--- config.mk ---
export PLATFORM = asap7
export DESIGN_NAME = spi_pad_responder
export DESIGN_NICKNAME = d
export VERILOG_FILES = /design/src/rtl/sys_io_pkg.sv /design/src/rtl/spi_sync.sv /design/src/rtl/spi_pad_responder.sv
export SDC_FILE = /design/constraint.sdc
export NUM_CORES = 1
export LEC_CHECK = 0
export BUFFER_PORTS_ARGS = -buffer_cell BUFx2_ASAP7_75t_R
export CORE_MARGIN = 1
export CORE_UTILIZATION = 36
export CORNER = TC
export DETAILED_ROUTE_END_ITERATION = 8
export SLEW_MARGIN = 20
export SYNTH_ARGS = -nofsm -noshare
export SYNTH_HDL_FRONTEND = slang
export SYNTH_SLANG_ARGS = --single-unit
--- constraint.sdc ---
# times in ps, capacitances in fF
create_clock -name clk_in -period 420 [get_ports clk_in]
set_input_delay 84 -clock clk_in [delete_from_list [all_inputs] [get_ports clk_in]]
set_output_delay 84 -clock clk_in [all_outputs]
set_load 2 [all_outputs]
--- src/rtl/sys_io_pkg.sv ---
// Shared types and helpers for the console <-> game-pad SPI link.
// Latency: n/a (package).
// Backpressure: n/a (package).
//
// Contents:
//   controller_t / CONTROLLER_BITS  pad snapshot layout {joystick_x, joystick_y, buttons}
//   CRC8_POLY / crc8_24()           CRC-8 (x^8+x^2+x+1, init 0), MSB-first over 24 data bits
//   spi_resp_state_t                responder FSM states
package sys_io_pkg;

    localparam int CONTROLLER_BITS = 24;
    localparam logic [7:0] CRC8_POLY = 8'h07;

    typedef struct packed {
        logic [7:0] joystick_x;
        logic [7:0] joystick_y;
        logic [7:0] buttons;
    } controller_t;

    typedef enum logic [1:0] {
        IDLE  = 2'd0,
        SHIFT = 2'd1,
        DONE  = 2'd2
    } spi_resp_state_t;

    // Bit-serial CRC-8, identical on both ends of the link.
    function automatic logic [7:0] crc8_24(input logic [23:0] data);
        logic [7:0] crc;
        crc = 8'h00;
        for (int i = 23; i >= 0; i--) begin
            if (crc[7] ^ data[i]) begin
                crc = {crc[6:0], 1'b0} ^ CRC8_POLY;
            end else begin
                crc = {crc[6:0], 1'b0};
            end
        end
        return crc;
    endfunction

endpackage

--- src/rtl/spi_sync.sv ---
// Synchronizer for one asynchronous SPI pin, plus rise/fall strobes.
// Latency: SYNC_STAGES cycles pin-to-strobe (strobe is combinational off the last two synced samples).
// Backpressure: none; strobes are single-cycle and must be consumed when presented.
//
// Ports:
//   clk_in, rst_in   system clock, async active-low reset
//   pin_in           raw asynchronous pin
//   lvl_out          synchronized level
//   rise_out/fall_out one-cycle edge strobes
module spi_sync #(
    parameter int   SYNC_STAGES = 2,
    parameter logic RESET_VAL   = 1'b0
) (
    input  logic clk_in,
    input  logic rst_in,
    input  logic pin_in,
    output logic lvl_out,
    output logic rise_out,
    output logic fall_out
);

    if (SYNC_STAGES < 2 || SYNC_STAGES > 3) begin : g_bad_stages
        $error("spi_sync: SYNC_STAGES must be 2 or 3");
    end

    // pipe[SYNC_STAGES-1] is the synced sample; the extra top bit is its history
    // used for edge detection.
    logic [SYNC_STAGES:0] pipe;

    always_ff @(posedge clk_in or negedge rst_in) begin
        if (!rst_in) begin
            pipe <= {(SYNC_STAGES + 1){RESET_VAL}};
        end else begin
            pipe <= {pipe[SYNC_STAGES-1:0], pin_in};
        end
    end

    assign lvl_out  = pipe[SYNC_STAGES-1];
    assign rise_out =  pipe[SYNC_STAGES-1] & ~pipe[SYNC_STAGES];
    assign fall_out = ~pipe[SYNC_STAGES-1] &  pipe[SYNC_STAGES];

endmodule

--- src/rtl/spi_pad_responder.sv ---
// SPI mode-0 responder: shifts a controller snapshot out on MISO, captures a MOSI command word.
// Latency: SYNC_STAGES+1 clk_in cycles from any SPI pin change to its effect; rx_valid/frame_err one cycle after cs_n rise is seen.
// Backpressure: none; the master sets the pace, rx_valid_out/frame_err_out are single-cycle pulses.
//
// Ports: clk_in/rst_in (async active-low); controller_in snapshot at cs_n fall;
//   sclk_in/cs_n_in/mosi_in async SPI inputs; miso_out/miso_oe_out SPI output;
//   rx_data_out/rx_valid_out received word; frame_err_out abort/overrun/CRC error; busy_out in SHIFT.
// Build option: SPI_RESP_CRC8_EN appends a CRC-8 byte to both directions (32-bit frame).
module spi_pad_responder
    import sys_io_pkg::*;
#(
    parameter int SYNC_STAGES  = 2,
    parameter int MIN_SCLK_DIV = 8
) (
    input  logic                       clk_in,
    input  logic                       rst_in,
    input  controller_t                controller_in,
    input  logic                       sclk_in,
    input  logic                       cs_n_in,
    input  logic                       mosi_in,
    output logic                       miso_out,
    output logic                       miso_oe_out,
    output logic [CONTROLLER_BITS-1:0] rx_data_out,
    output logic                       rx_valid_out,
    output logic                       frame_err_out,
    output logic                       busy_out
);

`ifdef SPI_RESP_CRC8_EN
    localparam int FRAME_LEN = CONTROLLER_BITS + 8;
`else
    localparam int FRAME_LEN = CONTROLLER_BITS;
`endif
    localparam int CNT_W = $clog2(FRAME_LEN + 1);
    localparam logic [CNT_W-1:0] LAST_CNT = CNT_W'(FRAME_LEN);

    logic sclk_lvl, sclk_rise, sclk_fall;
    logic cs_lvl, cs_rise, cs_fall;
    logic mosi_lvl, mosi_rise, mosi_fall;

    spi_sync #(.SYNC_STAGES(SYNC_STAGES), .RESET_VAL(1'b0)) u_sclk_sync (
        .clk_in(clk_in), .rst_in(rst_in), .pin_in(sclk_in),
        .lvl_out(sclk_lvl), .rise_out(sclk_rise), .fall_out(sclk_fall)
    );

    // Resets to deselected so a reset release never looks like a frame start.
    spi_sync #(.SYNC_STAGES(SYNC_STAGES), .RESET_VAL(1'b1)) u_cs_sync (
        .clk_in(clk_in), .rst_in(rst_in), .pin_in(cs_n_in),
        .lvl_out(cs_lvl), .rise_out(cs_rise), .fall_out(cs_fall)
    );

    spi_sync #(.SYNC_STAGES(SYNC_STAGES), .RESET_VAL(1'b0)) u_mosi_sync (
        .clk_in(clk_in), .rst_in(rst_in), .pin_in(mosi_in),
        .lvl_out(mosi_lvl), .rise_out(mosi_rise), .fall_out(mosi_fall)
    );

    logic unused_sync;
    assign unused_sync = ^{sclk_lvl, cs_lvl, mosi_rise, mosi_fall};

    spi_resp_state_t state, state_nxt;
    logic load, rx_shift, tx_shift, finish;

    logic [FRAME_LEN-1:0] tx_sr, rx_sr, snapshot;
    logic [CNT_W-1:0]     bit_cnt;
    logic                 overrun;
    logic                 frame_good;

`ifdef SPI_RESP_CRC8_EN
    assign snapshot   = {controller_in, crc8_24(controller_in)};
    assign frame_good = (bit_cnt == LAST_CNT) && !overrun &&
                        (crc8_24(rx_sr[FRAME_LEN-1 -: CONTROLLER_BITS]) == rx_sr[7:0]);
`else
    assign snapshot   = controller_in;
    assign frame_good = (bit_cnt == LAST_CNT) && !overrun;
`endif

    always_ff @(posedge clk_in or negedge rst_in) begin
        if (!rst_in) begin
            state <= IDLE;
        end else begin
            state <= state_nxt;
        end
    end

    // cs_n rise is tested first so an SCLK edge landing in the same synced
    // sample is dropped rather than corrupting the end-of-frame check.
    always_comb begin
        state_nxt = state;
        load      = 1'b0;
        rx_shift  = 1'b0;
        tx_shift  = 1'b0;
        finish    = 1'b0;
        case (state)
            IDLE: begin
                if (cs_fall) begin
                    state_nxt = SHIFT;
                    load      = 1'b1;
                end
            end
            SHIFT: begin
                if (cs_rise) begin
                    state_nxt = DONE;
                    finish    = 1'b1;
                end else if (sclk_rise) begin
                    rx_shift = 1'b1;
                end else if (sclk_fall) begin
                    tx_shift = 1'b1;
                end
            end
            DONE:    state_nxt = IDLE;
            default: state_nxt = IDLE;
        endcase
    end

    always_ff @(posedge clk_in or negedge rst_in) begin
        if (!rst_in) begin
            tx_sr         <= '0;
            rx_sr         <= '0;
            bit_cnt       <= '0;
            overrun       <= 1'b0;
            miso_out      <= 1'b0;
            miso_oe_out   <= 1'b0;
            rx_data_out   <= '0;
            rx_valid_out  <= 1'b0;
            frame_err_out <= 1'b0;
        end else begin
            rx_valid_out  <= 1'b0;
            frame_err_out <= 1'b0;
            if (load) begin
                tx_sr       <= snapshot;
                bit_cnt     <= '0;
                overrun     <= 1'b0;
                miso_out    <= snapshot[FRAME_LEN-1];
                miso_oe_out <= 1'b1;
            end
            if (rx_shift) begin
                rx_sr <= {rx_sr[FRAME_LEN-2:0], mosi_lvl};
                if (bit_cnt == LAST_CNT) begin
                    overrun <= 1'b1;
                end else begin
                    bit_cnt <= bit_cnt + CNT_W'(1);
                end
            end
            if (tx_shift) begin
                // Zero fill: once the frame is exhausted MISO reads 0.
                tx_sr    <= {tx_sr[FRAME_LEN-2:0], 1'b0};
                miso_out <= tx_sr[FRAME_LEN-2];
            end
            if (finish) begin
                miso_out    <= 1'b0;
                miso_oe_out <= 1'b0;
                if (frame_good) begin
                    rx_data_out  <= rx_sr[FRAME_LEN-1 -: CONTROLLER_BITS];
                    rx_valid_out <= 1'b1;
                end else begin
                    frame_err_out <= 1'b1;
                end
            end
        end
    end

    assign busy_out = (state == SHIFT);

    // Cycles since the last synced SCLK rise; only feeds the period check below.
    logic [15:0] sclk_gap;

    always_ff @(posedge clk_in or negedge rst_in) begin
        if (!rst_in) begin
            sclk_gap <= '0;
        end else if (sclk_rise) begin
            sclk_gap <= '0;
        end else if (sclk_gap != 16'hFFFF) begin
            sclk_gap <= sclk_gap + 16'd1;
        end
    end

    a_min_sclk_period: assert property (
        @(posedge clk_in) disable iff (!rst_in)
        (rx_shift && bit_cnt != '0) |-> (sclk_gap >= 16'(MIN_SCLK_DIV - 1))
    );

endmodule

==> Word-level counts from Yosys, hierarchy flattened <==
Cells that the tools add are included.
{ "totals": {"register_bits": 91, "latchBits": 0, "ram_bits": 0, "mem_bits_ro": 0, "output_inout_bits": 29, "mem_count": 0} }
{ "classes": {"add_sub_neg": 1, "multipliers": 0, "n_div": 0, "n_lt_le_gt_ge": 0, "n_eq_ne": 4, "shift": 0, "muxes": 31, "bitwise_logic": 8, "reduce_logical": 8} }
{ "op_table": {"columns": ["operator", "count"], "rows": [
  ["$mux 23", 2],
  ["$mux 1", 23],
  ["$mux 5", 3],
  ["$add 5x1->5 const B", 1],
  ["$eq 5x5->1 const B", 1],
  ["$and 1x1->1", 4],
  ["$mux 2", 2],
  ["$not 1->1", 4],
  ["$pmux 2 s2", 1],
  ["$reduce_and 2->1", 2],
  ["$reduce_bool 2->1", 2],
  ["$reduce_bool 3->1", 1],
  ["$eq 2x1->1 const B", 1],
  ["$logic_not 2->1", 1],
  ["$ne 2x1->1 const B", 1],
  ["$ne 2x2->1 const B", 1],
  ["$logic_and 1x1->1", 1],
  ["$logic_not 1->1", 1]
]} }

==> Depth between registers and ports, before layout <==
{ "logic_depth": {"depth_word": 8, "depth_mapped": 7, "depth_no_buf": 5} }

==> Hierarchy <==
Synthesis repeated with hierarchy kept, for this count alone.
{ "unflattened": {"hier_cells": 374, "area_unflattened_um2": 61.076} }
{ "by_module_without_submodules": {"columns": ["module", "n_inst", "cells_each", "area_each_um2", "seq_area_each_um2"], "rows": [
  ["spi_pad_responder", 1, 350, 56.439, 31.464],
  ["spi_sync", 3, 8, 1.545, 1.137]
]} }

==> Worst setup path after synthesis <==
OpenSTA, ideal clock, no wires.
{ "synth_path": {"kind": "register to register", "from": "register u_cs_sync.pipe[1]", "to": "register rx_data_out[14]", "setup_ps": 18.8, "t_arrival_ps": 247.3, "required_ps": 401.2, "path_slack_ps": 153.9, "path_stages_with_launch": 8, "path_buffers": 3, "cell_sequence": "DFFASRHQNx1 -> INVx3 -> AND4x1 -> BUFx6f -> AND4x2 -> BUFx6f -> BUFx12f -> OA21x2"} }
{ "synth_between": {"elab_chain_cells": 4} }
{ "synth_rtl": {"columns": ["item", "line_no", "text"], "rows": [
  ["start, declared", "spi_sync.sv:28", "logic [SYNC_STAGES:0] pipe;"],
  ["start signal, assigned", "spi_sync.sv:32", "pipe <= {(SYNC_STAGES + 1){RESET_VAL}};"],
  ["start signal, assigned", "spi_sync.sv:34", "pipe <= {pipe[SYNC_STAGES-1:0], pin_in};"],
  ["$and 1x1->1", "spi_sync.sv:39", "assign rise_out = pipe[SYNC_STAGES-1] & ~pipe[SYNC_STAGES];"],
  ["$mux 1", "spi_pad_responder.sv:101", "if (cs_rise) begin"],
  ["$mux 1", "spi_pad_responder.sv:93", "case (state)"],
  ["$reduce_and 2->1 (no line)", null, null],
  ["end signal, assigned", "spi_pad_responder.sv:153", "rx_data_out <= rx_sr[FRAME_LEN-1 -: CONTROLLER_BITS];"],
  ["end, declared", "spi_pad_responder.sv:23", "output logic [CONTROLLER_BITS-1:0] rx_data_out,"]
]} }
No other way between the ends.
A chain may end at the register's enable or synchronous reset.

==> Final worst setup path <==
{ "layout_path": {"from": "register u_sclk_sync.pipe[1]", "to": "register bit_cnt[2]"} }
{ "layout_between": {"elab_chain_cells": 5} }
{ "layout_rtl": {"columns": ["item", "line_no", "text"], "rows": [
  ["start, declared", "spi_sync.sv:28", null],
  ["start signal, assigned", "spi_sync.sv:32", null],
  ["start signal, assigned", "spi_sync.sv:34", null],
  ["$and 1x1->1", "spi_sync.sv:39", null],
  ["$mux 1", "spi_pad_responder.sv:104", "end else if (sclk_rise) begin"],
  ["$mux 1", "spi_pad_responder.sv:101", null],
  ["$mux 1", "spi_pad_responder.sv:93", null],
  ["$mux 5", "spi_pad_responder.sv:136", "if (rx_shift) begin"],
  ["end signal, assigned", "spi_pad_responder.sv:141", "bit_cnt <= bit_cnt + CNT_W'(1);"],
  ["end, declared", "spi_pad_responder.sv:64", "logic [CNT_W-1:0] bit_cnt;"]
]} }
No other way between the ends.

==> flow_summary.ini <==
[global_routing]
overflow = 0
m3_usage = 0.107
use_m2 = 0.131
track_usage = 0.0581
grt-busiest-layer = M2
grt_pass1_wl_um = 1590
grt_pass1_vias = 3425
grt_max_degree = 53
grt_util_m4 = 0.0251

[final_layout]
syn2layout_area_growth_pct = 19.1
nets = 537
regArea_um2 = 34.5
n_fill_cell = 810
multiInputGateArea_um2 = 19.3
num_antenna_cells = 0
drive_gt1_frac = 0.269

[sta]
max_slew_margin = 0.471
hold_viol_final = 0
report.final.slew_viol_count = 0
setup_violations = 0
worstMarginPinSlew_ps = 169
tns_ps = 0
fmax_ghz = 3.21
fin_crit_sh = 0.741
skew_ps = 4.28
fin_crit_ps = 311
rsz0062_at_grt = false
whs_ps = 14.9

[critical_path]
worstPathArrival_ps = 357
end_kind = flip-flop
critPathKind = flip-flop to flip-flop
regToRegStartpoint = u_sclk_sync.pipe[1]
worst_setup_path_start_kind = flip-flop
rrSetupSlack_ps = 109
cp_max_fo = 28
cp.required_ps = 466
worstReg2RegEnd = bit_cnt[2]
reg2reg_depth = 6

[clock_network]
clock_sinks = 91
clkTransAtPathRegs_ps = 27
cts-buffers-inserted = 9
cts_setup_buffers = 0
root_buffer = BUFx4
cts-hold-fix-buffers = 0
h-tree-depth = 3
cts_tree = done
clockBufferDepth = 2
cts_resized = 0
clk_latency_ps = 66

[status]
run_status = complete, no violations

[yosys]
netlist_top_cells_area = DFFASRHQNx1 59%, AO221x1 5.5%, AOI21x1 4.8%, INVx1 4.8%, OA21x2 4.5%
ys_seq_area_frac = 0.588
avgSynthCellArea_um2 = 0.161
synth.distinct_cells = 31
yosysTopAreaCellShare = 0.588
synth_compound_gate_area_share = 0.170
synthXorXnorAreaFrac = 0
postSynthCellCount = 365
synth_top_cell_by_area = DFFASRHQNx1
synthAdderAreaFrac = 0.00223
yosys_warnings = 1
netlist_area_um2 = 58.7
synthSimpleGateAreaFrac = 0.155
synth_comb_area_leader = compound AO/OA/AOI/OAI gates
ys_ff_latch = 91

[detailed_routing]
first_pass_iters = 4
viasPerCell = 6.17
postRouteAntennaNets = 0
wl_per_cell_um = 1.62
drt-initial-drc-count = 173
vias = 3743
wl_um = 984
drcViolationCount = 0

[min_path]
whs_path_depth = 1
hold_class = input pin to flip-flop
hp-start = cs_n_in
hold_end = u_cs_sync.pipe[0]

[pwr]
powerDensity_nw_per_um2 = 8370
power_leakage_nw = 46.3
ir_worst_vdd_mv = 2.05
finalPower_uw = 585

[placed_design]
hpwl_um = 663
routabilityCongestion = 0.566
port_buffers = 57

[floorplanning]
ioPinCount = 58
fp.dieW_um = 14.8
fp.dieArea_um2 = 218
core_um2 = 162
num_rows = 47
start_util = 0.363
fp.dieH_um = 14.8

[run]
maxCapViolations = 0
==> flip-flops by register name, summed over array words and instances, names as in the netlist <==
| register | flops |
|---|---|
| u_mosi_sync.pipe | 2 |
| tx_sr | 23 |
| overrun | 1 |
| miso_out | 1 |
| state | 2 |
| u_sclk_sync.pipe | 3 |
| frame_err_out | 1 |
| rx_valid_out | 1 |
| bit_cnt | 5 |
| u_cs_sync.pipe | 3 |
| rx_data_out | 24 |
| miso_oe_out | 1 |
| rx_sr | 24 |
==> synthesized netlist by cell type <==
cell type / number
AND2x2: 26
AND3x1: 29
AND4x1: 4
AND4x2: 1
AO21x1: 5
AO221x1: 22
AO32x1: 1
AOI211x1: 1
AOI21x1: 24
BUFx12f: 1
BUFx2: 12
BUFx3: 5
BUFx5: 1
BUFx6f: 2
DFFASRHQNx1: 91
INVx1: 64
INVx2: 1
INVx3: 1
MAJx2: 1
NAND2x1: 28
NAND3x1: 1
NOR2x1: 6
NOR3x1: 1
OA211x2: 3
OA21x2: 26
OAI21x1: 1
OAI22x1: 1
OR3x1: 2
OR4x1: 2
OR5x1: 1
TIEHIx1: 1
==> worst max-delay path, cell delays in order, from the launching register on <==
cell and delay (ps):
DFFASRHQNx1 72, INVx1 18, AND2x2 61, NAND2x1 24
BUFx3 48, OA21x2 40, OAI22x1 12
==> report_power, final <==
group | switching [mW] | internal, mW
Sequential | 0.0495 | 0.281
Combinational | 0.0553 | 0.0460
Clock | 0.0893 | 0.0644
==> through the flow <==
step	instance area [um^2]	cells	utilization	worst slack, ps
2_1_floorplan	62.7	455	-	154
3_3_place_gp	68.2	591	0.421	115
3_5_place_dp	68.2	591	0.421	111
4_1_cts	69.9	607	0.432	109
5_1_grt	69.9	607	0.432	98.4
6_report	69.9	607	0.432	109
==> cell type report <==
class | count | area share
clock buffer | 12 | 0.0196
clock inverter | 4 | 0.00563
inverter | 66 | 0.0419
multi-input combinational | 186 | 0.275
sequential | 91 | 0.493
tap | 94 | 0.0392
tie | 91 | 0.0569
timing repair buffer | 63 | 0.0680
==> cells by family (layout without fill, tap and decap cells) <==
group | Yosys count | after routing
compound gates | 84 | 84
simple gates | 101 | 101
buf+inv | 87 | 145
fa+ha+maj | 1 | 1
flops | 91 | 91
other cells | 1 | 91
==> cell usage in the layout (no fill, tap or decap), drive strengths merged, types with 5 or more instances in the layout <==
cell type / netlist / final
BUF: 21 / 75
AOI21: 24 / 24
OA21: 26 / 26
AND3: 29 / 29
INV: 66 / 70
DFFASRHQN: 91 / 91
AND2: 26 / 26
TIEHI: 1 / 91
AO221: 22 / 22
AO21: 5 / 5
NAND2: 28 / 28
AND4: 5 / 5
NOR2: 6 / 6
==> layer usage <==
metal,vias up,wire (um)
M4,46,91
M6,0,0
M3,185,467
M2,2121,385
M5,0,40
M7,-,0
M1,1391,-
==> how the worst max path moves through the flow <==
stage	slack (ps)	cells past startpoint	from	to
floorplan	154	7	u_cs_sync.pipe[1]	rx_data_out[14]
global placement	115	6	u_sclk_sync.pipe[1]	bit_cnt[4]
detailed placement	111	6	u_sclk_sync.pipe[1]	bit_cnt[4]
CTS	109	6	u_sclk_sync.pipe[1]	bit_cnt[4]
global route	98	6	u_sclk_sync.pipe[1]	bit_cnt[2]
finish	109	6	u_sclk_sync.pipe[1]	bit_cnt[2]
Power figures use the tool's default switching activity.
